This run uses the IHP SG13G2 PDK with a modified .lib file. The gates' delay, capacitance and power values were changed, so the results differ from those of the original IHP SG13G2. The other PDK files (.lef, .gds, wire RC) are unchanged.

===== src/rtl/dma_pkg.sv =====
// ---------------------------------------------------------------------------
// dma_pkg -- definitions shared by the DMA source and destination controllers.
//
// Contents:
//   BEAT_BYTES  : bytes moved per bus beat (beats are word aligned)
//   OFF_WD      : width of the byte offset inside a beat
//   dma_state_e : controller FSM encoding (IDLE is all-zero so a reset
//                 state reads as 0 on a debug port)
// ---------------------------------------------------------------------------
package dma_pkg;

    localparam int BEAT_BYTES = 4;
    localparam int OFF_WD     = 2;

    typedef enum logic [2:0] {
        IDLE = 3'd0,
        REQ  = 3'd1,
        RSP  = 3'd2,
        PUSH = 3'd3,
        DONE = 3'd4
    } dma_state_e;

endpackage


===== src/rtl/dma_be_gen.sv =====
// ---------------------------------------------------------------------------
// dma_be_gen -- combinational byte-enable generator for one bus beat.
//
// Ports:
//   offset    in  OFF_WD  byte offset of the transfer start inside its word
//   remaining in  LEN_WD  bytes still to move, including this beat
//   first     in  1       this is the first beat (offset applies)
//   be        out BE_WD   byte enables for this beat
//
// Byte m is enabled when lo <= m < lo + remaining, where lo is the offset on
// the first beat and 0 afterwards. This one rule covers the first, middle
// (remaining >= BE_WD gives all ones) and last beats.
// ---------------------------------------------------------------------------
module dma_be_gen
    import dma_pkg::*;
#(
    parameter int LEN_WD = 12,
    parameter int BE_WD  = 4
) (
    input  logic [OFF_WD-1:0] offset,
    input  logic [LEN_WD-1:0] remaining,
    input  logic              first,
    output logic [BE_WD-1:0]  be
);

    // One extra bit so lo + remaining cannot wrap for the largest length.
    localparam int EW = LEN_WD + 1;

    logic [EW-1:0] lo;
    logic [EW-1:0] hi;

    always_comb begin
        lo = first ? EW'(offset) : '0;
        hi = lo + {1'b0, remaining};
        be = '0;
        for (int m = 0; m < BE_WD; m++) begin
            be[m] = (EW'(m) >= lo) && (EW'(m) < hi);
        end
    end

endmodule


===== src/rtl/dma_src_ctrl.sv =====
// ---------------------------------------------------------------------------
// dma_src_ctrl -- DMA channel source side: reads the source region through
// the core-bus load port one word at a time and pushes each word, with its
// byte enables, into the channel buffer.
//
// Ports:
//   clk_i, rstn_i            clock (rising edge) / async active-low reset
//   start_i                  one-cycle start pulse from the channel registers
//   src_addr_i               source byte address (latched at start)
//   data_length_i            transfer length in bytes (latched at start)
//   dst_idle_i               destination controller is idle
//   src_done_o               one-cycle pulse once every beat is in the buffer
//   src_idle_o               FSM is in IDLE
//   buf_w*                   write channel into the buffer
//   core_ld_*                core-bus load port (read only, we tied low)
//   dbg_state                current FSM state
//
// Handshakes: a transfer happens on a rising edge where valid (req) and
// ready (gnt) are both 1; valid never drops and its payload never changes
// until that edge. A same-cycle grant is accepted. Exactly one load is in
// flight, so rvalid is only looked at in RSP.
// ---------------------------------------------------------------------------
module dma_src_ctrl
    import dma_pkg::*;
#(
    parameter int DATA_WD = 32,
    parameter int ADDR_WD = 32,
    parameter int LEN_WD  = 12,
    parameter int BE_WD   = DATA_WD / 8
) (
    input  logic               clk_i,
    input  logic               rstn_i,
    input  logic               start_i,
    input  logic [ADDR_WD-1:0] src_addr_i,
    input  logic [LEN_WD-1:0]  data_length_i,
    input  logic               dst_idle_i,
    output logic               src_done_o,
    output logic               src_idle_o,
    output logic               buf_wvalid_o,
    input  logic               buf_wready_i,
    output logic [BE_WD-1:0]   buf_wbe_o,
    output logic [DATA_WD-1:0] buf_wdata_o,
    output logic               core_ld_req_o,
    input  logic               core_ld_gnt_i,
    output logic               core_ld_we_o,
    output logic [BE_WD-1:0]   core_ld_be_o,
    output logic [ADDR_WD-1:0] core_ld_addr_o,
    input  logic [DATA_WD-1:0] core_ld_rdata_i,
    input  logic               core_ld_rvalid_i,
    output dma_state_e         dbg_state
);

    dma_state_e        state;
    logic [LEN_WD-1:0] remaining;
    logic [LEN_WD-1:0] wbe_cnt;
    logic [LEN_WD-1:0] rem_next;
    logic [LEN_WD-1:0] gen_rem;
    logic              gen_first;
    logic [BE_WD-1:0]  gen_be;

    // Bytes carried by the beat currently offered to the buffer.
    always_comb begin
        wbe_cnt = '0;
        for (int m = 0; m < BE_WD; m++) begin
            wbe_cnt = wbe_cnt + LEN_WD'(buf_wbe_o[m]);
        end
    end

    assign rem_next = remaining - wbe_cnt;

    // The generator is shared by both points where a beat's enables are
    // loaded: at start (raw inputs, offset applies) and at the end of a push
    // (bytes left after this beat, no offset).
    assign gen_first = (state == IDLE);
    assign gen_rem   = gen_first ? data_length_i : rem_next;

    dma_be_gen #(
        .LEN_WD (LEN_WD),
        .BE_WD  (BE_WD)
    ) u_be_gen (
        .offset    (src_addr_i[OFF_WD-1:0]),
        .remaining (gen_rem),
        .first     (gen_first),
        .be        (gen_be)
    );

    assign core_ld_we_o = 1'b0;
    assign dbg_state    = state;

    always_ff @(posedge clk_i or negedge rstn_i) begin
        if (!rstn_i) begin
            state          <= IDLE;
            remaining      <= '0;
            src_done_o     <= 1'b0;
            src_idle_o     <= 1'b1;
            buf_wvalid_o   <= 1'b0;
            buf_wbe_o      <= '0;
            buf_wdata_o    <= '0;
            core_ld_req_o  <= 1'b0;
            core_ld_be_o   <= '0;
            core_ld_addr_o <= '0;
        end else begin
            case (state)
                IDLE: begin
                    if (start_i && dst_idle_i && (data_length_i != '0)) begin
                        state          <= REQ;
                        src_idle_o     <= 1'b0;
                        remaining      <= data_length_i;
                        core_ld_req_o  <= 1'b1;
                        core_ld_addr_o <= {src_addr_i[ADDR_WD-1:OFF_WD], {OFF_WD{1'b0}}};
                        core_ld_be_o   <= gen_be;
                    end
                end
                REQ: begin
                    if (core_ld_gnt_i) begin
                        core_ld_req_o <= 1'b0;
                        state         <= RSP;
                    end
                end
                RSP: begin
                    if (core_ld_rvalid_i) begin
                        buf_wdata_o  <= core_ld_rdata_i;
                        buf_wbe_o    <= core_ld_be_o;
                        buf_wvalid_o <= 1'b1;
                        state        <= PUSH;
                    end
                end
                PUSH: begin
                    if (buf_wready_i) begin
                        buf_wvalid_o <= 1'b0;
                        remaining    <= rem_next;
                        if (rem_next == '0) begin
                            state      <= DONE;
                            src_done_o <= 1'b1;
                        end else begin
                            state          <= REQ;
                            core_ld_req_o  <= 1'b1;
                            core_ld_addr_o <= core_ld_addr_o + ADDR_WD'(BEAT_BYTES);
                            core_ld_be_o   <= gen_be;
                        end
                    end
                end
                DONE: begin
                    src_done_o <= 1'b0;
                    src_idle_o <= 1'b1;
                    state      <= IDLE;
                end
                default: begin
                    state      <= IDLE;
                    src_idle_o <= 1'b1;
                end
            endcase
        end
    end

endmodule


===== config.mk =====
export PLATFORM = ihp-sg13g2
export DESIGN_NAME = dma_src_ctrl
export DESIGN_NICKNAME = d
export VERILOG_FILES = /design/src/rtl/dma_pkg.sv /design/src/rtl/dma_be_gen.sv /design/src/rtl/dma_src_ctrl.sv
export SDC_FILE = /design/constraint.sdc
export NUM_CORES = 1
export LEC_CHECK = 0
export BUFFER_PORTS_ARGS = -buffer_cell sg13g2_buf_2
export CORE_ASPECT_RATIO = 1.4
export CORE_MARGIN = 20
export CORE_UTILIZATION = 25
export DETAILED_ROUTE_END_ITERATION = 8
export LIB_FILES = /design/modified/sg13g2_stdcell_typ_1p20V_25C.lib
export PLACE_DENSITY_LB_ADDON = 0.25
export SLEW_MARGIN = 30
export SYNTH_ARGS = -nofsm -noshare
export SYNTH_HDL_FRONTEND = slang
export SYNTH_SLANG_ARGS = --single-unit

===== constraint.sdc =====
create_clock -name clk_i -period 2.8 [get_ports clk_i]
set_input_delay 0.14 -clock clk_i [delete_from_list [all_inputs] [get_ports clk_i]]
set_output_delay 0.14 -clock clk_i [all_outputs]
set_load 0.01 [all_outputs]

===== ihp-sg13g2_excerpts/config.mk =====
# From ihp-sg13g2/config.mk (excerpt)
# The design's config.mk overrides what is set with ?=.
export DONT_USE_CELLS += \
sg13g2_lgcp_1 \
sg13g2_sighold \
sg13g2_slgcp_1 \
sg13g2_dfrbp_2
export IO_PLACER_V ?= Metal2
export IO_PLACER_H ?= Metal3
export MIN_ROUTING_LAYER    ?= Metal2
export MAX_ROUTING_LAYER    ?= Metal5

===== ihp-sg13g2_excerpts/tech.lef =====
# From ihp-sg13g2/lef/sg13g2_tech.lef (excerpt)
LAYER Metal2
  TYPE ROUTING ;
  DIRECTION VERTICAL ;
  PITCH 0.48 ;
  WIDTH 0.20 ;
END Metal2
LAYER Metal3
  TYPE ROUTING ;
  DIRECTION HORIZONTAL ;
  PITCH 0.42 ;
  WIDTH 0.20 ;
END Metal3
LAYER Metal4
  TYPE ROUTING ;
  DIRECTION VERTICAL ;
  PITCH 0.48 ;
  WIDTH 0.20 ;
END Metal4
LAYER Metal5
  TYPE ROUTING ;
  DIRECTION HORIZONTAL ;
  PITCH 0.42 ;
  WIDTH 0.20 ;
END Metal5
# From ihp-sg13g2/lef/sg13g2_stdcell.lef (excerpt)
SITE CoreSite
  CLASS CORE ;
  SIZE 0.48 BY 3.78 ;
END CoreSite

===== ihp-sg13g2_excerpts/setRC.tcl =====
# From ihp-sg13g2/setRC.tcl (excerpt)
# kohm/um and pF/um, for estimates until the routed wires are extracted.
set_layer_rc -layer Metal2 -resistance 2.53519E-03 -capacitance 1.69121E-04
set_layer_rc -layer Metal3 -resistance 1.54329E-03 -capacitance 1.82832E-04
set_layer_rc -layer Metal4 -resistance 6.31424E-04 -capacitance 1.66454E-04
set_layer_rc -layer Metal5 -resistance 6.84051E-04 -capacitance 8.57431E-05
set_wire_rc -signal -resistance 2.07259E-03 -capacitance 1.73072E-04
set_wire_rc -clock -resistance 2.48603E-03 -capacitance 1.44812E-04

===== ihp-sg13g2_excerpts/modified/cells.lib =====
/* Modified .lib (not the original IHP SG13G2 values) */
/* Excerpt of the modified library that the flow read. Cells: for some kinds of gate, the type with
   the most total area after synthesis of the first run. It also covers part of the worst setup path
   after synthesis of the first run. Delay tables are given for some arcs of that path, cut to the
   rows and columns near its slews and loads. Where several tables fit an arc's edges, the slowest
   sets its delay; tables that set no delay on this path are left out. Further tables are examples,
   with their first few index points only. Everything else is left out. */
/* /design/modified/sg13g2_stdcell_typ_1p20V_25C.lib (modified) */
library (sg13g2_stdcell_typ_1p20V_25C) {
  delay_model : table_lookup;
  capacitive_load_unit (1,pf);
  leakage_power_unit : "1pW";
  time_unit : "1ns";
  voltage_unit : "1V";
  input_threshold_pct_fall : 50;
  input_threshold_pct_rise : 50;
  nom_voltage : 1.2;
  output_threshold_pct_fall : 50;
  output_threshold_pct_rise : 50;
  slew_lower_threshold_pct_fall : 20;
  slew_lower_threshold_pct_rise : 20;
  slew_upper_threshold_pct_fall : 80;
  slew_upper_threshold_pct_rise : 80;
  power_lut_template (POWER_7x7ds1) {
    variable_1 : input_transition_time;
    variable_2 : total_output_net_capacitance;
  }
  lu_table_template (TIMING_DELAY_7x7ds1) {
    variable_1 : input_net_transition;
    variable_2 : total_output_net_capacitance;
  }
  power_lut_template (passive_POWER_7x1ds1) {
    variable_1 : input_transition_time;
  }
  cell (sg13g2_a221oi_1) {
    area : 14.5152;
    cell_leakage_power : 257.305;
    pin (Y) {
      direction : "output";
      function : "!((A1*A2)+(B1*B2)+C1)";
      max_capacitance : 0.3;
      timing () {
        related_pin : "B2";
        timing_sense : negative_unate;
        timing_type : combinational;
        when : "(A1 * !A2 * B1 * !C1)";
        cell_rise (TIMING_DELAY_7x7ds1) {
          index_1 ("0.0186, 0.0966, 0.174");
          index_2 ("0.001, 0.0234");
          values ( \
            "0.0590348, 0.168795", \
            "0.0749469, 0.185675", \
            "0.086619, 0.200388" \
          );
        }
      }
    }
    pin (A1) {
      direction : "input";
      capacitance : 0.00305555;
      rise_capacitance : 0.00302949;
      fall_capacitance : 0.00308161;
    }
    pin (A2) {
      direction : "input";
      capacitance : 0.00309254;
      rise_capacitance : 0.00314228;
      fall_capacitance : 0.00304282;
    }
    pin (B1) {
      direction : "input";
      capacitance : 0.00301227;
      rise_capacitance : 0.0030037;
      fall_capacitance : 0.00302084;
    }
    pin (B2) {
      direction : "input";
      capacitance : 0.00311121;
      rise_capacitance : 0.00317781;
      fall_capacitance : 0.00304462;
    }
    pin (C1) {
      direction : "input";
      capacitance : 0.00294158;
      rise_capacitance : 0.00302137;
      fall_capacitance : 0.00286178;
    }
  }
  cell (sg13g2_and2_1) {
    area : 9.072;
    cell_leakage_power : 116.969;
    pin (X) {
      direction : "output";
      function : "(A*B)";
      max_capacitance : 0.3;
    }
    pin (A) {
      direction : "input";
      capacitance : 0.00246628;
      rise_capacitance : 0.00246804;
      fall_capacitance : 0.00246452;
    }
    pin (B) {
      direction : "input";
      capacitance : 0.00246004;
      rise_capacitance : 0.00251181;
      fall_capacitance : 0.00240826;
    }
  }
  cell (sg13g2_and4_1) {
    area : 14.5152;
    pin (X) {
      direction : "output";
      function : "(A*B*C*D)";
      max_capacitance : 0.3;
      timing () {
        related_pin : "B";
        timing_sense : positive_unate;
        timing_type : combinational;
        cell_fall (TIMING_DELAY_7x7ds1) {
          index_1 ("0.0186, 0.0966");
          index_2 ("0.001, 0.0234, 0.039");
          values ( \
            "0.0441773, 0.0810906, 0.103459", \
            "0.0681798, 0.105747, 0.128239" \
          );
        }
      }
    }
    pin (A) {
      direction : "input";
      capacitance : 0.00229868;
      rise_capacitance : 0.00228571;
      fall_capacitance : 0.00231165;
    }
    pin (B) {
      direction : "input";
      capacitance : 0.00242092;
      rise_capacitance : 0.00245435;
      fall_capacitance : 0.00238747;
    }
    pin (C) {
      direction : "input";
      capacitance : 0.00241645;
      rise_capacitance : 0.00245892;
      fall_capacitance : 0.00237399;
    }
    pin (D) {
      direction : "input";
      capacitance : 0.00242418;
      rise_capacitance : 0.0024758;
      fall_capacitance : 0.00237254;
    }
  }
  cell (sg13g2_buf_1) {
    area : 7.2576;
    cell_leakage_power : 146.722;
    pin (X) {
      direction : "output";
      function : "A";
      max_capacitance : 0.3;
    }
    pin (A) {
      direction : "input";
      capacitance : 0.00219549;
      rise_capacitance : 0.00222395;
      fall_capacitance : 0.00216703;
    }
  }
  cell (sg13g2_buf_8) {
    area : 23.5872;
    pin (X) {
      direction : "output";
      function : "A";
      max_capacitance : 2.4;
      timing () {
        related_pin : "A";
        timing_sense : positive_unate;
        timing_type : combinational;
        cell_fall (TIMING_DELAY_7x7ds1) {
          index_1 ("0.0186, 0.0966");
          index_2 ("0.001, 0.1872, 0.312");
          values ( \
            "0.0504326, 0.102867, 0.131442", \
            "0.0801584, 0.133561, 0.162183" \
          );
        }
      }
    }
    pin (A) {
      direction : "input";
      capacitance : 0.00830881;
      rise_capacitance : 0.00844758;
      fall_capacitance : 0.00817004;
    }
  }
  cell (sg13g2_dfrbpq_1) {
    area : 48.9888;
    cell_leakage_power : 398.202;
    pin (Q) {
      direction : "output";
      function : "IQ";
      max_capacitance : 0.3;
      timing () {
        related_pin : "CLK";
        timing_sense : non_unate;
        timing_type : rising_edge;
        cell_fall (TIMING_DELAY_7x7ds1) {
          index_1 ("0.0186, 0.0966");
          index_2 ("0.001, 0.0234, 0.039");
          values ( \
            "0.160456, 0.217483, 0.25348", \
            "0.19957, 0.256727, 0.292867" \
          );
        }
      }
    }
    pin (CLK) {
      direction : "input";
      capacitance : 0.00188338;
      rise_capacitance : 0.00201916;
      fall_capacitance : 0.00172498;
      internal_power () {
        rise_power (passive_POWER_7x1ds1) {
          index_1 ("0.0186, 0.0966, 0.174");
          values ( \
            "0.00850604, 0.00820859, 0.00822891" \
          );
        }
      }
    }
    pin (D) {
      direction : "input";
      capacitance : 0.000965342;
      rise_capacitance : 0.00095848;
      fall_capacitance : 0.00097221;
    }
    pin (RESET_B) {
      direction : "input";
      capacitance : 0.00345893;
      rise_capacitance : 0.00346568;
      fall_capacitance : 0.0034533;
    }
    ff (IQ,IQN) {
      clear : "RESET_B'";
      clocked_on : "CLK";
      next_state : "D";
    }
  }
  cell (sg13g2_inv_1) {
    area : 5.4432;
    cell_leakage_power : 58.593;
    pin (Y) {
      direction : "output";
      function : "!(A)";
      max_capacitance : 0.3;
      timing () {
        related_pin : "A";
        timing_sense : negative_unate;
        timing_type : combinational;
        cell_rise (TIMING_DELAY_7x7ds1) {
          index_1 ("0.0186, 0.0966");
          index_2 ("0.001, 0.0234, 0.039");
          values ( \
            "0.0166574, 0.0687665, 0.103791", \
            "0.0322651, 0.103177, 0.139597" \
          );
        }
      }
    }
    pin (A) {
      direction : "input";
      capacitance : 0.00272408;
      rise_capacitance : 0.00277324;
      fall_capacitance : 0.00267492;
    }
  }
  cell (sg13g2_mux2_1) {
    area : 18.144;
    cell_leakage_power : 411.386;
    pin (X) {
      direction : "output";
      function : "(!S*A0)+(S*A1)";
      max_capacitance : 0.3;
      timing () {
        related_pin : "A0";
        timing_sense : positive_unate;
        timing_type : combinational;
        cell_rise (TIMING_DELAY_7x7ds1) {
          index_1 ("0.0186, 0.0966, 0.174");
          index_2 ("0.001, 0.0234, 0.039");
          values ( \
            "0.0816506, 0.154637, 0.200513", \
            "0.118354, 0.191684, 0.23766", \
            "0.14333, 0.217583, 0.263707" \
          );
        }
      }
      internal_power () {
        related_pin : "S";
        rise_power (POWER_7x7ds1) {
          index_1 ("0.0186, 0.0966, 0.174");
          index_2 ("0.001, 0.0234, 0.039");
          values ( \
            "0.00798756, 0.00832249, 0.00834669", \
            "0.00790718, 0.00822512, 0.00827651", \
            "0.00787972, 0.00813536, 0.00818957" \
          );
        }
      }
    }
    pin (A0) {
      direction : "input";
      capacitance : 0.00225225;
      rise_capacitance : 0.00228664;
      fall_capacitance : 0.00221784;
    }
    pin (A1) {
      direction : "input";
      capacitance : 0.00233653;
      rise_capacitance : 0.00237079;
      fall_capacitance : 0.00230228;
    }
    pin (S) {
      direction : "input";
      capacitance : 0.00409075;
      rise_capacitance : 0.00412824;
      fall_capacitance : 0.00405326;
    }
  }
  cell (sg13g2_nand2_1) {
    area : 7.2576;
    cell_leakage_power : 115.369;
    pin (Y) {
      direction : "output";
      function : "!(A*B)";
      max_capacitance : 0.3;
    }
    pin (A) {
      direction : "input";
      capacitance : 0.00207787;
      rise_capacitance : 0.0021079;
      fall_capacitance : 0.00204784;
    }
    pin (B) {
      direction : "input";
      capacitance : 0.00214425;
      rise_capacitance : 0.00222914;
      fall_capacitance : 0.00205934;
    }
  }
  cell (sg13g2_nand3_1) {
    area : 9.072;
    pin (Y) {
      direction : "output";
      function : "!(A*B*C)";
      max_capacitance : 0.3;
      timing () {
        related_pin : "C";
        timing_sense : negative_unate;
        timing_type : combinational;
        cell_fall (TIMING_DELAY_7x7ds1) {
          index_1 ("0.0186, 0.0966");
          index_2 ("0.001, 0.0234, 0.039");
          values ( \
            "0.050293, 0.169411, 0.25119", \
            "0.0729458, 0.196911, 0.279128" \
          );
        }
      }
    }
    pin (A) {
      direction : "input";
      capacitance : 0.00207343;
      rise_capacitance : 0.00209933;
      fall_capacitance : 0.00204754;
    }
    pin (B) {
      direction : "input";
      capacitance : 0.00216683;
      rise_capacitance : 0.00224274;
      fall_capacitance : 0.00209093;
    }
    pin (C) {
      direction : "input";
      capacitance : 0.002145;
      rise_capacitance : 0.00223218;
      fall_capacitance : 0.00205782;
    }
  }
  cell (sg13g2_nor2_1) {
    area : 7.2576;
    cell_leakage_power : 89.5574;
    pin (Y) {
      direction : "output";
      function : "!(A+B)";
      max_capacitance : 0.3;
      timing () {
        related_pin : "B";
        timing_sense : negative_unate;
        timing_type : combinational;
        cell_fall (TIMING_DELAY_7x7ds1) {
          index_1 ("0.0186, 0.0966");
          index_2 ("0.001, 0.0234, 0.039");
          values ( \
            "0.0155765, 0.0523558, 0.0768298", \
            "0.0306695, 0.0850445, 0.111606" \
          );
        }
      }
    }
    pin (A) {
      direction : "input";
      capacitance : 0.00261498;
      rise_capacitance : 0.00259047;
      fall_capacitance : 0.00263949;
    }
    pin (B) {
      direction : "input";
      capacitance : 0.00251039;
      rise_capacitance : 0.00257378;
      fall_capacitance : 0.00244699;
    }
  }
  cell (sg13g2_o21ai_1) {
    area : 9.072;
    cell_leakage_power : 167.165;
    pin (Y) {
      direction : "output";
      function : "!((A1+A2)*B1)";
      max_capacitance : 0.3;
      timing () {
        related_pin : "A1";
        timing_sense : negative_unate;
        timing_type : combinational;
        cell_rise (TIMING_DELAY_7x7ds1) {
          index_1 ("0.0186, 0.0966");
          index_2 ("0.001, 0.0234, 0.039");
          values ( \
            "0.0568153, 0.190083, 0.281336", \
            "0.0810461, 0.217627, 0.309121" \
          );
        }
      }
      internal_power () {
        related_pin : "B1";
        rise_power (POWER_7x7ds1) {
          index_1 ("0.0186, 0.0966");
          index_2 ("0.001, 0.0234, 0.039");
          values ( \
            "0.00153626, 0.00200214, 0.00199522", \
            "0.00139714, 0.00178803, 0.00182338" \
          );
        }
      }
    }
    pin (A1) {
      direction : "input";
      capacitance : 0.00266352;
      rise_capacitance : 0.0027367;
      fall_capacitance : 0.00259035;
    }
    pin (A2) {
      direction : "input";
      capacitance : 0.00263907;
      rise_capacitance : 0.00278676;
      fall_capacitance : 0.00249139;
    }
    pin (B1) {
      direction : "input";
      capacitance : 0.00253561;
      rise_capacitance : 0.0026067;
      fall_capacitance : 0.00246452;
    }
  }
  cell (sg13g2_or3_1) {
    area : 12.7008;
    cell_leakage_power : 101.196;
    pin (X) {
      direction : "output";
      function : "(A+B+C)";
      max_capacitance : 0.3;
    }
    pin (A) {
      direction : "input";
      capacitance : 0.00207538;
      rise_capacitance : 0.00208385;
      fall_capacitance : 0.00206693;
    }
    pin (B) {
      direction : "input";
      capacitance : 0.0020221;
      rise_capacitance : 0.0020515;
      fall_capacitance : 0.0019927;
    }
    pin (C) {
      direction : "input";
      capacitance : 0.00192246;
      rise_capacitance : 0.00199951;
      fall_capacitance : 0.00184542;
    }
  }
  cell (sg13g2_or4_1) {
    area : 14.5152;
    pin (X) {
      direction : "output";
      function : "(A+B+C+D)";
      max_capacitance : 0.3;
      timing () {
        related_pin : "A";
        timing_sense : positive_unate;
        timing_type : combinational;
        cell_fall (TIMING_DELAY_7x7ds1) {
          index_1 ("0.0186, 0.0966");
          index_2 ("0.001, 0.0234, 0.039");
          values ( \
            "0.109932, 0.161242, 0.185469", \
            "0.125381, 0.176679, 0.20133" \
          );
        }
      }
    }
    pin (A) {
      direction : "input";
      capacitance : 0.00207028;
      rise_capacitance : 0.00208082;
      fall_capacitance : 0.00205974;
    }
    pin (B) {
      direction : "input";
      capacitance : 0.00199772;
      rise_capacitance : 0.0020258;
      fall_capacitance : 0.00196965;
    }
    pin (C) {
      direction : "input";
      capacitance : 0.00197151;
      rise_capacitance : 0.0020123;
      fall_capacitance : 0.00193074;
    }
    pin (D) {
      direction : "input";
      capacitance : 0.00190583;
      rise_capacitance : 0.00198926;
      fall_capacitance : 0.00182241;
    }
  }
  cell (sg13g2_tielo) {
    area : 7.2576;
    cell_leakage_power : 50.3278;
    pin (L_LO) {
      direction : "output";
      function : "0";
    }
  }
  cell (sg13g2_xnor2_1) {
    area : 14.5152;
    cell_leakage_power : 192.819;
    pin (Y) {
      direction : "output";
      function : "!(A^B)";
      max_capacitance : 0.3;
      timing () {
        related_pin : "A";
        timing_sense : non_unate;
        timing_type : combinational;
        cell_rise (TIMING_DELAY_7x7ds1) {
          index_1 ("0.0186, 0.0966, 0.174");
          index_2 ("0.001, 0.0234");
          values ( \
            "0.0331816, 0.113713", \
            "0.0499821, 0.133336", \
            "0.0604188, 0.150284" \
          );
        }
      }
    }
    pin (A) {
      direction : "input";
      capacitance : 0.004385;
      rise_capacitance : 0.00441088;
      fall_capacitance : 0.00435911;
    }
    pin (B) {
      direction : "input";
      capacitance : 0.00396888;
      rise_capacitance : 0.0039855;
      fall_capacitance : 0.00395227;
    }
  }
}

Results with the modified .lib:
Cells and area after synthesis of the first run, for the excerpt's cell types
instances and area
  library cell                   count  total area (sq um)
  dfrbpq_1                       89     4360.0
  mux2_1                         41     743.9
  o21ai_1                        63     571.5
  nand2_1                        53     384.7
  nor2_1                         53     384.7
  a221oi_1                       22     319.3
  buf_1                          38     275.8
  nand3_1                        26     235.9
  inv_1                          29     157.9
  or3_1                          12     152.4
  and2_1                         14     127.0
  or4_1                          7      101.6
  buf_8                          4      94.3
  and4_1                         3      43.5
  xnor2_1                        3      43.5
  tielo                          1      7.3
  types not in the excerpt (18)  156    1652.2
  all cells                      614    9655.5

Cell delays on the worst setup path before layout of the first run
Ideal clock, no wire load.

launch
  kind = reg-to-reg
  clock arrival at the launching flip-flop = 0.0000 ns

arc by arc
  library cell  timing arc  edges         slew at the input (ns)  output load (pF)  cell delay (ns)
  dfrbpq_1      CLK to Q    rise to fall  0.0000                  0.0221            0.2048
  nand2b_2      A_N to Y    fall to fall  0.0779                  0.0114            0.1205
  nand4_1       D to Y      fall to rise  0.0440                  0.0022            0.0430
  nand3_1       C to Y      rise to fall  0.0338                  0.0063            0.0832
  or4_1         D to X      fall to fall  0.0678                  0.0045            0.1006
  and4_1        B to X      fall to fall  0.0276                  0.0073            0.0573
  or4_1         A to X      fall to fall  0.0236                  0.0034            0.1165
  buf_4         A to X      fall to fall  0.0257                  0.0101            0.0577
  a221oi_1      B2 to Y     fall to rise  0.0186                  0.0070            0.0886
  nor2_1        B to Y      rise to fall  0.0860                  0.0082            0.0453
  buf_8         A to X      fall to fall  0.0318                  0.0397            0.0664
  buf_8         A to X      fall to fall  0.0246                  0.0318            0.0614
  a221oi_1      B2 to Y     fall to rise  0.0221                  0.0010            0.0596

at the end point
  arrival = 1.1048 ns
  required time = 2.6711 ns
  setup slack = 1.5663 ns

Results with the modified .lib:
==> results.yml, run 1 <==
status:
  outcome: "finished, violations left"
  violations: "fanout limit"
timing:
  drv_fanout: 1
  finalHoldViolCount: 0
  maxSlewViolCount: 0
  period_share_pct: 62.8
  rsz0062_at_grt: "false"
  final.min_clock_period_ps: 1760
  maxSlewHeadroom_pct: 70.7
  final.setup_skew_ps: 10.7
  tightest_slew_ps: 735
  fmax_ghz: 0.568
  finalSetupViolCount: 0
  fin_setup_tns_ps: 0
power_and_ir_drop:
  pwr-share-comb_pct: 37.6
  net-switching-power_mw: 1.87
  power.internal_mw: 3.09
  seqPwrFrac_pct: 45.5
  ir_worst_vdd_uv: 3350
  leakage_nw: 1500
  p_per_area_mw_per_mm2: 419
  switching_share_pct: 37.7
  p_clk_share_pct: 16.9
grt:
  grt_remaining_overflow: 0
  grt_start_max_net_pins: 17
  grt_pass1_vias: 5378
  track_usage_pct: 6.15
  grt_pass1_wl_um: 38400
  antenna_found_initial: 0
clock_network:
  cts_tree: "built"
  clockBufferDepth: 2
  clk_latency_ps: 230
  cts_buffers: 17
  postCtsHoldBufs: 0
  ctsResizeCount: 0
  cts_root_buf: "buf_8"
  numClockSinks: 89
  htreeDepth: 4
  postCtsSetupBuffers: 0
  path_clk_slew_ps: 20
worst_setup_path:
  reg2reg_depth: 11
  worstSetupPathType: "flip-flop to flip-flop"
  cp-end-kind: "flip-flop"
  worstSetupStartpointType: "flip-flop"
  crit_required_ps: 2900
  worstPathArrival_ps: 1860
  cp_max_fo: 8
detailed_routing:
  wl_per_cell_um: 31.8
  via_per_inst: 6.24
  wl_um: 25600
  drcViolationCount: 0
  routed-via-count: 5031
  drtAntennaViolNets: 0
  drtIter0Drc: 255
  first_pass_iters: 4
placement:
  place_congestion: 0.523
  dpl.hpwl_um: 20600
  port_buffers: 159
final_layout:
  multi_input_area_mm2: 0.00460
  drive_gt1_share_pct: 22.6
  layout_common_cells: "buf_2, dfrbpq_1, buf_1"
  nFillCells: 2542
  area_growth_pct: 22.6
  layout_commonest_cell: "buf_2"
  nets: 884
  fin_util_pct: 31.5
  seqCellArea_mm2: 0.00436
  n_antenna_cell: 0
min_path:
  min_path_cells: 3
  hold_path_class: "input port to flip-flop"
logic_synthesis:
  synth_seq_cells: 89
  seq_area_frac_synth_pct: 45.2
  yosysWarnings: 1
  avgSynthCellArea_um2: 15.7
  netlist_area_mm2: 0.00966
  ys_types: 34
  synth_cells: 614
floorplan:
  start_util_pct: 25.7
  pin_count: 163
  die_y_um: 273
  die_area_mm2: 0.0562
  rows: 60
  taps: 0
  die_w_um: 206
  core_mm2: 0.0376
job:
  max_cap_violations: 0
-- kinds of logic (layout without fill, tap and decap cells) --
family / count (synthesis) / count (layout) / share of synthesized area [%]
compound gates: 146 / 146 / 15.6
xor+xnor: 6 / 6 / 0.902
simple gates: 246 / 246 / 23.4
other cells: 1 / 3 / 0.0752
buf+inv: 85 / 275 / 7.12
flops: 89 / 89 / 45.2
mux: 41 / 41 / 7.70
-- Yosys cell counts, drive strengths merged --
cell | instances | share of area [%]
dfrbpq | 89 | 45
mux2 | 41 | 7.7
or2 | 1 | 0.094
and4 | 3 | 0.45
xnor2 | 3 | 0.45
o21ai | 63 | 5.9
a22oi | 19 | 2.1
nand3 | 26 | 2.4
nand3b | 6 | 0.79
nor2b | 6 | 0.60
nor4 | 7 | 1.0
nand4 | 13 | 1.5
a221oi | 22 | 3.3
or4 | 7 | 1.1
nor3 | 25 | 2.3
xor2 | 3 | 0.45
and3 | 8 | 1.1
or3 | 12 | 1.6
a21o | 8 | 1.1
and2 | 14 | 1.3
tielo | 1 | 0.075
nor2 | 53 | 4.0
nand2b | 11 | 1.1
a21oi | 34 | 3.2
buf | 56 | 5.5
inv | 29 | 1.6
nand2 | 54 | 4.1
-- routing by layer --
metal	up-vias	global-route usage [%]	wire (um)	share of wire, %
Metal5	-	0	13	0.051
Metal4	2	0	398	1.6
Metal3	81	10.7	12800	50
Metal2	2320	14.2	12500	49
Metal1	2628	-	-	-
-- state kept, by name (all words and copies together), names as in the netlist --
name and count:
buf_wdata_o 32, core_ld_addr_o 30, remaining 12, buf_wbe_o 4, core_ld_be_o 4, dbg_state 3
buf_wvalid_o 1, core_ld_req_o 1, src_done_o 1, src_idle_o 1
-- worst paths after layout --
check                               start                 end  slack, ps
max                          buf_wbe_o[0]  core_ld_addr_o[18]       1040
min                        src_addr_i[10]  core_ld_addr_o[10]         70
max reg2reg                  buf_wbe_o[0]  core_ld_addr_o[18]       1040
min reg2reg                 remaining[11]       remaining[11]        270
max in group asynchronous          rstn_i     buf_wdata_o[26]       1970
min in group asynchronous          rstn_i   core_ld_addr_o[3]        100
-- power groups by stage --
stage	registers, mW	clock network, mW	logic [mW]
3_3_place_gp	2.27	0	1.90
3_5_place_dp	2.27	0	1.90
5_1_grt	2.33	0.914	2.15
4_1_cts	2.27	0.863	1.91
2_1_floorplan	2.26	0	1.13
6_report	2.26	0.838	1.87
-- stage by stage --
| stage | cells | power (mW) | setup WS, ps | hold WS, ps | area (um2) |
|---|---|---|---|---|---|
| 6_report | 806 | 4.96 | 1040 | 65.4 | 11800 |
| 5_1_grt | 806 | 5.39 | 824 | 49.8 | 11800 |
| 4_1_cts | 806 | 5.04 | 995 | 46.1 | 11800 |
| 3_5_place_dp | 782 | 4.17 | 1010 | 267 | 11000 |
| 3_3_place_gp | 782 | 4.18 | 1010 | 261 | 11000 |
| 2_1_floorplan | 616 | 3.40 | 1570 | 227 | 9670 |
-- critical path, cell delays in order (launching register included) --
cell	delay, ps
dfrbpq_1	220
nand2b_2	140
nand4_1	60
nand3_1	100
or4_1	110
and4_1	70
o21ai_1	130
a221oi_1	130
nor2_1	260
buf_1	190
buf_1	160
a221oi_1	60
-- cell type report --
cell class,count,share of cell area [%]
Inverter,29,1.33
Sequential cell,89,36.8
Timing Repair Buffer,222,16.0
Tie cell,3,0.184
Clock buffer,24,6.76
Multi-Input combinational cell,439,38.9
No activity file was read; power rests on OpenSTA's default activity.
==> run 2, diff against run 1 <==
--- a/config.mk
+++ b/config.mk
@@ -5,6 +5,7 @@
 export SDC_FILE = /design/constraint.sdc
 export NUM_CORES = 1
 export LEC_CHECK = 0
+export ABC_AREA = 1
 export BUFFER_PORTS_ARGS = -buffer_cell sg13g2_buf_2
 export CORE_ASPECT_RATIO = 1.4
 export CORE_MARGIN = 20
==> constraint.sdc (replaced) <==
create_clock -name clk_i -period 1.75 [get_ports clk_i]
set_input_delay 0.0875 -clock clk_i [delete_from_list [all_inputs] [get_ports clk_i]]
set_output_delay 0.0875 -clock clk_i [all_outputs]
set_load 0.01 [all_outputs]
Results with the modified .lib:
==> run 2 against run 1 <==
  * The run still ends with fanout limit unresolved
  * Global-route usage is 0.74 points lower
  * Clock skew is 1.9 ps lower
  * Wire length is 15% lower
  * Critical path type unchanged
  * Largest cell class is now sequential cells
  * Highest routed layer is now Metal4
==> results.yml, run 2 <==
status:
  outcome: "finished, violations left"
  violations: "fanout limit"
clock_network:
  htreeDepth: 4
  cts_root_buf: "buf_8"
  cts_tree: "built"
  clk_latency_ps: 230
  numClockSinks: 89
  clockBufferDepth: 2
  path_clk_slew_ps: 20
  cts_buffers: 17
grt:
  track_usage_pct: 5.41
  antenna_found_initial: 0
  grt_remaining_overflow: 0
  grt_start_max_net_pins: 17
  grt_pass1_vias: 4551
  grt_pass1_wl_um: 32100
worst_setup_path:
  worstSetupPathType: "flip-flop to flip-flop"
  regToRegStartpoint: "buf_wbe_o[1]"
  worstSetupStartpointType: "flip-flop"
  cp_max_fo: 5
  cp-end-kind: "flip-flop"
  crit_required_ps: 1860
  crit_start: "buf_wbe_o[1]"
  worstPathArrival_ps: 1770
floorplan:
  die_y_um: 265
  pin_count: 163
  die_w_um: 201
  die_area_mm2: 0.0531
  core_mm2: 0.0351
  taps: 0
  start_util_pct: 25.7
  rows: 58
timing:
  period_share_pct: 94.8
  final.min_clock_period_ps: 1660
  fin_setup_tns_ps: 0
  finalSetupViolCount: 0
  tightest_slew_ps: 284
  final.setup_skew_ps: 8.79
  maxSlewHeadroom_pct: 88.7
  finalHoldViolCount: 0
  fmax_ghz: 0.603
  rsz0062_at_grt: "true"
  maxSlewViolCount: 0
  drv_fanout: 1
logic_synthesis:
  netlist_area_mm2: 0.00903
  synthTopCellsByCount: "nor2_1, dfrbpq_1, a21oi_1"
  synth_seq_cells: 89
  yosys.area.top_type_share_pct: 48.3
  synthTopCellsByArea: "dfrbpq_1, a21oi_1, nor2_1, mux2_1, inv_1"
  ys_types: 31
  seq_area_frac_synth_pct: 48.3
  yosysWarnings: 1
  ys.flop_type: "dfrbpq_1"
  avgSynthCellArea_um2: 16.0
  synth_area_leader_cell: "dfrbpq_1"
  yosysMostFrequentCell: "nor2_1"
  synth_cells: 566
detailed_routing:
  first_pass_iters: 4
  highest_layer: "Metal4"
  dr_wl_metal4_um: 151
  via_per_inst: 5.32
  drcViolationCount: 0
  drtIter0Drc: 131
  routed-wl-metal3_um: 10400
  routed-via-count: 4300
  wl_per_cell_um: 27.0
  drtAntennaViolNets: 0
  metal2_length_um: 11200
  wl_um: 21800
placement:
  numPlacedInstances: 762
  port_buffers: 159
  place_congestion: 0.542
  dpl.hpwl_um: 17700
final_layout:
  reg_top3: "buf_wdata_o (32), core_ld_addr_o (30), remaining (12)"
  largest_register_ffs: 32
  nFillCells: 2332
  stdcell_count: 808
  fin_util_pct: 34.3
  n_antenna_cell: 0
  area_growth_pct: 33.6
  layout_common_cells: "buf_2, dfrbpq_1, a21oi_1"
  nets: 886
  drive_gt1_share_pct: 33.5
  regMostFlops: "buf_wdata_o"
  layout_commonest_cell: "buf_2"
power_and_ir_drop:
  p_per_area_mw_per_mm2: 717
  switching_share_pct: 38.2
  p_clk_share_pct: 15.3
  p_total_mw: 8.66
  leakage_nw: 1370
  seqPwrFrac_pct: 42.0
  pwr-share-comb_pct: 42.8
  power.internal_mw: 5.35
  net-switching-power_mw: 3.31
  ir_worst_vdd_uv: 6530
min_path:
  min-delay-start: "src_addr_i[5]"
  hold_path_class: "input port to flip-flop"
job:
  max_cap_violations: 0
==> run 2: cell types whose count changed after synthesis, sizes merged, moves of 10 or more <==
| cell | delta |
|---|---|
| nand3 | -21 |
| buf | -30 |
| a221oi | -21 |
| nor2 | +44 |
| o21ai | -49 |
| a22oi | -13 |
| or3 | -12 |
| nand2b | -10 |
| nand2 | -21 |
| inv | +44 |
| a21oi | +70 |
| xnor2 | +24 |
==> run 2: path summary, 6_finish.rpt <==
path | endpoint | depth (start not counted) | slack [ps]
min | core_ld_addr_o[5] | 3 | 10
min in group asynchronous | buf_wdata_o[9] | 2 | 170
max | core_ld_addr_o[29] | 20 | 90
min reg2reg | core_ld_req_o | 2 | 250
max in group asynchronous | core_ld_req_o | 4 | 1200
max reg2reg | core_ld_addr_o[29] | 20 | 90
==> run 2: timing repair <==
action,CTS,global route
pin swaps,0,12
endpoints found under the hold margin,6,4
hold buffers,6,4
gates resized for setup,1,61
endpoints found under the setup margin,3,33
setup buffers,2,11
==> run 2: critical path, cell delays in order, from the launching register on <==
cell	delay, ps
dfrbpq_1	180
xnor2_1	60
xnor2_1	90
a21oi_1	50
nor2_2	50
xnor2_1	70
xnor2_1	70
nand2_2	50
a21oi_2	30
nand3_1	90
nor3_2	100
nand4_1	150
nor3_2	90
xnor2_1	60
nor4_2	90
nor2_2	50
buf_8	70
buf_8	60
buf_2	70
nor2_2	40
a21oi_2	10
==> run 2: layout make-up <==
| cell class | instances | area (um2) | area share, % |
|---|---|---|---|
| sequential | 89 | 4360 | 36.1 |
| multi-input combinational | 377 | 4030 | 33.4 |
| timing repair buffer | 242 | 2440 | 20.2 |
| clock buffer | 24 | 800 | 6.63 |
| inverter | 73 | 412 | 3.41 |
| tie | 3 | 21.8 | 0.180 |
==> run 2: layer usage <==
| layer | GRT usage (%) | vias up |
|---|---|---|
| Metal5 | 0 | - |
| Metal4 | 0 | 0 |
| Metal2 | 12.6 | 1882 |
| Metal3 | 9.36 | 16 |
| Metal1 | - | 2402 |
==> run 2: power by group through the flow <==
stage                     combinational [mW]  clock, mW  sequential [mW]
after global routing                    4.21       1.46             3.74
after detailed placement                3.46          0             3.63
after floorplan                         2.13          0             3.69
final                                   3.70       1.32             3.63
after CTS                               3.50       1.37             3.62
after global placement                  3.48          0             3.62
==> run 2: per-stage QoR <==
step	hold slack (ps)	instance area [um2]	setup WS, ps
final	13.7	12100	90.6
after global routing	1.40	12100	-49.9
after CTS	2.75	11500	26.4
after detailed placement	229	10600	-14.7
after global placement	229	10600	27.4
after floorplan	174	9050	199
==> run 2: logic make-up (layout without fill, tap and decap cells) <==
group / count (synthesis) / in the layout / synth area share, %
AOI/OAI and AO/OA: 126 / 126 / 14.1
xor gates and xnor gates: 30 / 30 / 4.82
buffers and inverters: 99 / 339 / 8.54
DFF: 89 / 89 / 48.3
muxes: 33 / 33 / 6.63
other: 1 / 3 / 0.0804
and+or+nand+nor: 188 / 188 / 17.5
==> run 3, diff against run 2 <==
--- a/config.mk
+++ b/config.mk
@@ -8,7 +8,7 @@
 export ABC_AREA = 1
 export BUFFER_PORTS_ARGS = -buffer_cell sg13g2_buf_2
 export CORE_ASPECT_RATIO = 1.4
-export CORE_MARGIN = 20
+export CORE_MARGIN = 35
 export CORE_UTILIZATION = 25
 export DETAILED_ROUTE_END_ITERATION = 8
 export LIB_FILES = /design/modified/sg13g2_stdcell_typ_1p20V_25C.lib
Results with the modified .lib:
==> run 3 against run 2 <==
  * The flow still finishes with violations (fanout limit)
  * Non-clock buffer count fell by 3
  * Worst hold slack worse by 0.75 ps
  * Register-to-register slack barely moved
  * Die area rose by 28%
  * Clock skew fell by 1.4 ps
==> results.yml, run 3 (synthesis gave the netlist of run 2 again) <==
timing:
  final.setup_skew_ps: 7.41
  fmax_ghz: 0.607
  maxSlewViolCount: 0
  tightest_slew_ps: 265
  finalHoldViolCount: 0
  rsz0062_at_grt: "true"
  layout_setup_ws_ps: 104
  maxSlewHeadroom_pct: 89.4
  drv_fanout: 1
  final.min_clock_period_ps: 1650
  period_share_pct: 94.1
  finalSetupViolCount: 0
clock_network:
  path_clk_slew_ps: 20
  cts_root_buf: "buf_8"
  cts_buffers: 17
  cts_tree: "built"
  htreeDepth: 4
  clk_latency_ps: 230
  numClockSinks: 89
  clockBufferDepth: 2
worst_setup_path:
  cp-end-kind: "flip-flop"
  timing.rr.end: "core_ld_addr_o[27]"
  cp-endpoint: "core_ld_addr_o[27]"
  cp_max_fo: 8
  crit_required_ps: 1860
  reg2reg_depth: 20
  worstPathArrival_ps: 1750
  rrSetupSlack_ps: 100
  worstSetupPathType: "flip-flop to flip-flop"
  crit_start: "buf_wbe_o[2]"
  worstSetupStartpointType: "flip-flop"
  regToRegStartpoint: "buf_wbe_o[2]"
final_layout:
  drive_gt1_share_pct: 31.4
  regMostFlops: "buf_wdata_o"
  reg_top3: "buf_wdata_o (32), core_ld_addr_o (30), remaining (12)"
  nets: 883
  fin_util_pct: 33.7
  layout_common_cells: "buf_2, dfrbpq_1, nor2_1, a21oi_1, inv_1"
  area_growth_pct: 31.0
  layout_commonest_cell: "buf_2"
  largest_register_ffs: 32
  stdcell_count: 805
  n_antenna_cell: 0
grt:
  track_usage_pct: 4.73
  grt_remaining_overflow: 0
  antenna_found_initial: 0
  grt_pass1_wl_um: 35200
  grt_pass1_vias: 4632
  grt_start_max_net_pins: 17
detailed_routing:
  first_pass_iters: 4
  drcViolationCount: 0
  routed-via-count: 4370
  drtAntennaViolNets: 0
  via_per_inst: 5.43
  wl_um: 24300
  drtIter0Drc: 105
  wl_per_cell_um: 30.2
floorplan:
  core_mm2: 0.0351
  pin_count: 163
  die_area_mm2: 0.0680
  taps: 0
  die_w_um: 231
  die_y_um: 295
  rows: 58
  start_util_pct: 25.7
placement:
  dpl.hpwl_um: 20400
  port_buffers: 159
  dp_slack_ps: 43.1
  place_congestion: 0.578
  numPlacedInstances: 759
power_and_ir_drop:
  net-switching-power_mw: 3.33
  power.internal_mw: 5.26
  ir_worst_vdd_uv: 15900
  p_per_area_mw_per_mm2: 726
  p_total_mw: 8.59
  p_clk_share_pct: 15.6
  switching_share_pct: 38.8
  leakage_nw: 1380
  seqPwrFrac_pct: 41.9
  pwr-share-comb_pct: 42.5
min_path:
  hold_path_class: "input port to flip-flop"
status:
  violations: "fanout limit"
  outcome: "finished, violations left"
job:
  max_cap_violations: 0
## run 3: routing by layer
| layer | GRT usage [%] | part of all wire [%] | up-vias | wire [um] |
|---|---|---|---|---|
| Metal5 | 0 | 0 | - | 0 |
| Metal3 | 8.40 | 49 | 34 | 12000 |
| Metal4 | 0 | 0.60 | 0 | 147 |
| Metal1 | - | - | 2395 | - |
| Metal2 | 10.8 | 50 | 1941 | 12200 |
## run 3: metrics by stage
stage               setup TNS (ps)  hold slack (ps)  instance area (um2)
detailed placement               0              231                10600
global placement                 0              229                10600
floorplan                        0              174                 9050
global route                  -192             1.24                11800
finish                           0             12.9                11800
CTS                              0            0.454                11500
## run 3: power groups by stage
stage | registers, mW | clock network (mW) | logic [mW]
2_1_floorplan | 3.69 | 0 | 2.13
3_3_place_gp | 3.60 | 0 | 3.57
3_5_place_dp | 3.62 | 0 | 3.55
4_1_cts | 3.60 | 1.39 | 3.59
5_1_grt | 3.70 | 1.47 | 4.22
6_report | 3.60 | 1.34 | 3.65
## run 3: final cells by class
type	count	area (um2)
fill	2342	23300
sequential	89	4360
multi-input combinational	377	3960
timing repair buffer	239	2280
clock buffer	24	800
inverter	73	412
tie	3	21.8
## run 3: how the worst min path moves through the flow
stage | slack [ps] | cells after the start | end | from
detailed placement | 230 | 3 | core_ld_addr_o[15] | src_addr_i[15]
global route | 1 | 3 | core_ld_addr_o[18] | src_addr_i[18]
global placement | 230 | 3 | core_ld_addr_o[14] | src_addr_i[14]
finish | 10 | 3 | core_ld_addr_o[18] | src_addr_i[18]
CTS | 0.5 | 3 | core_ld_addr_o[12] | src_addr_i[12]
floorplan | 170 | 2 | remaining[0] | data_length_i[0]
## run 3: critical path, cell delays in order, from the launching register on
cell and delay, ps:
dfrbpq_1 190, xnor2_1 70, xnor2_1 80, a21oi_1 40
nor2_2 40, xnor2_1 60, xnor2_1 70, nand2_2 50
a21oi_2 50, nand3_1 90, nor3_2 80, nand4_1 130
nor3_1 80, xnor2_1 70, nor4_2 100, nor2_2 70
buf_8 90, buf_1 60, buf_1 70, nor2_2 40
a21oi_2 10
## run 3: what timing repair did
action	in CTS	in global routing
resized for setup	0	35
endpoints found under the setup margin	0	34
hold buffers	4	5
endpoints found under the hold margin	4	5
setup buffers	0	13
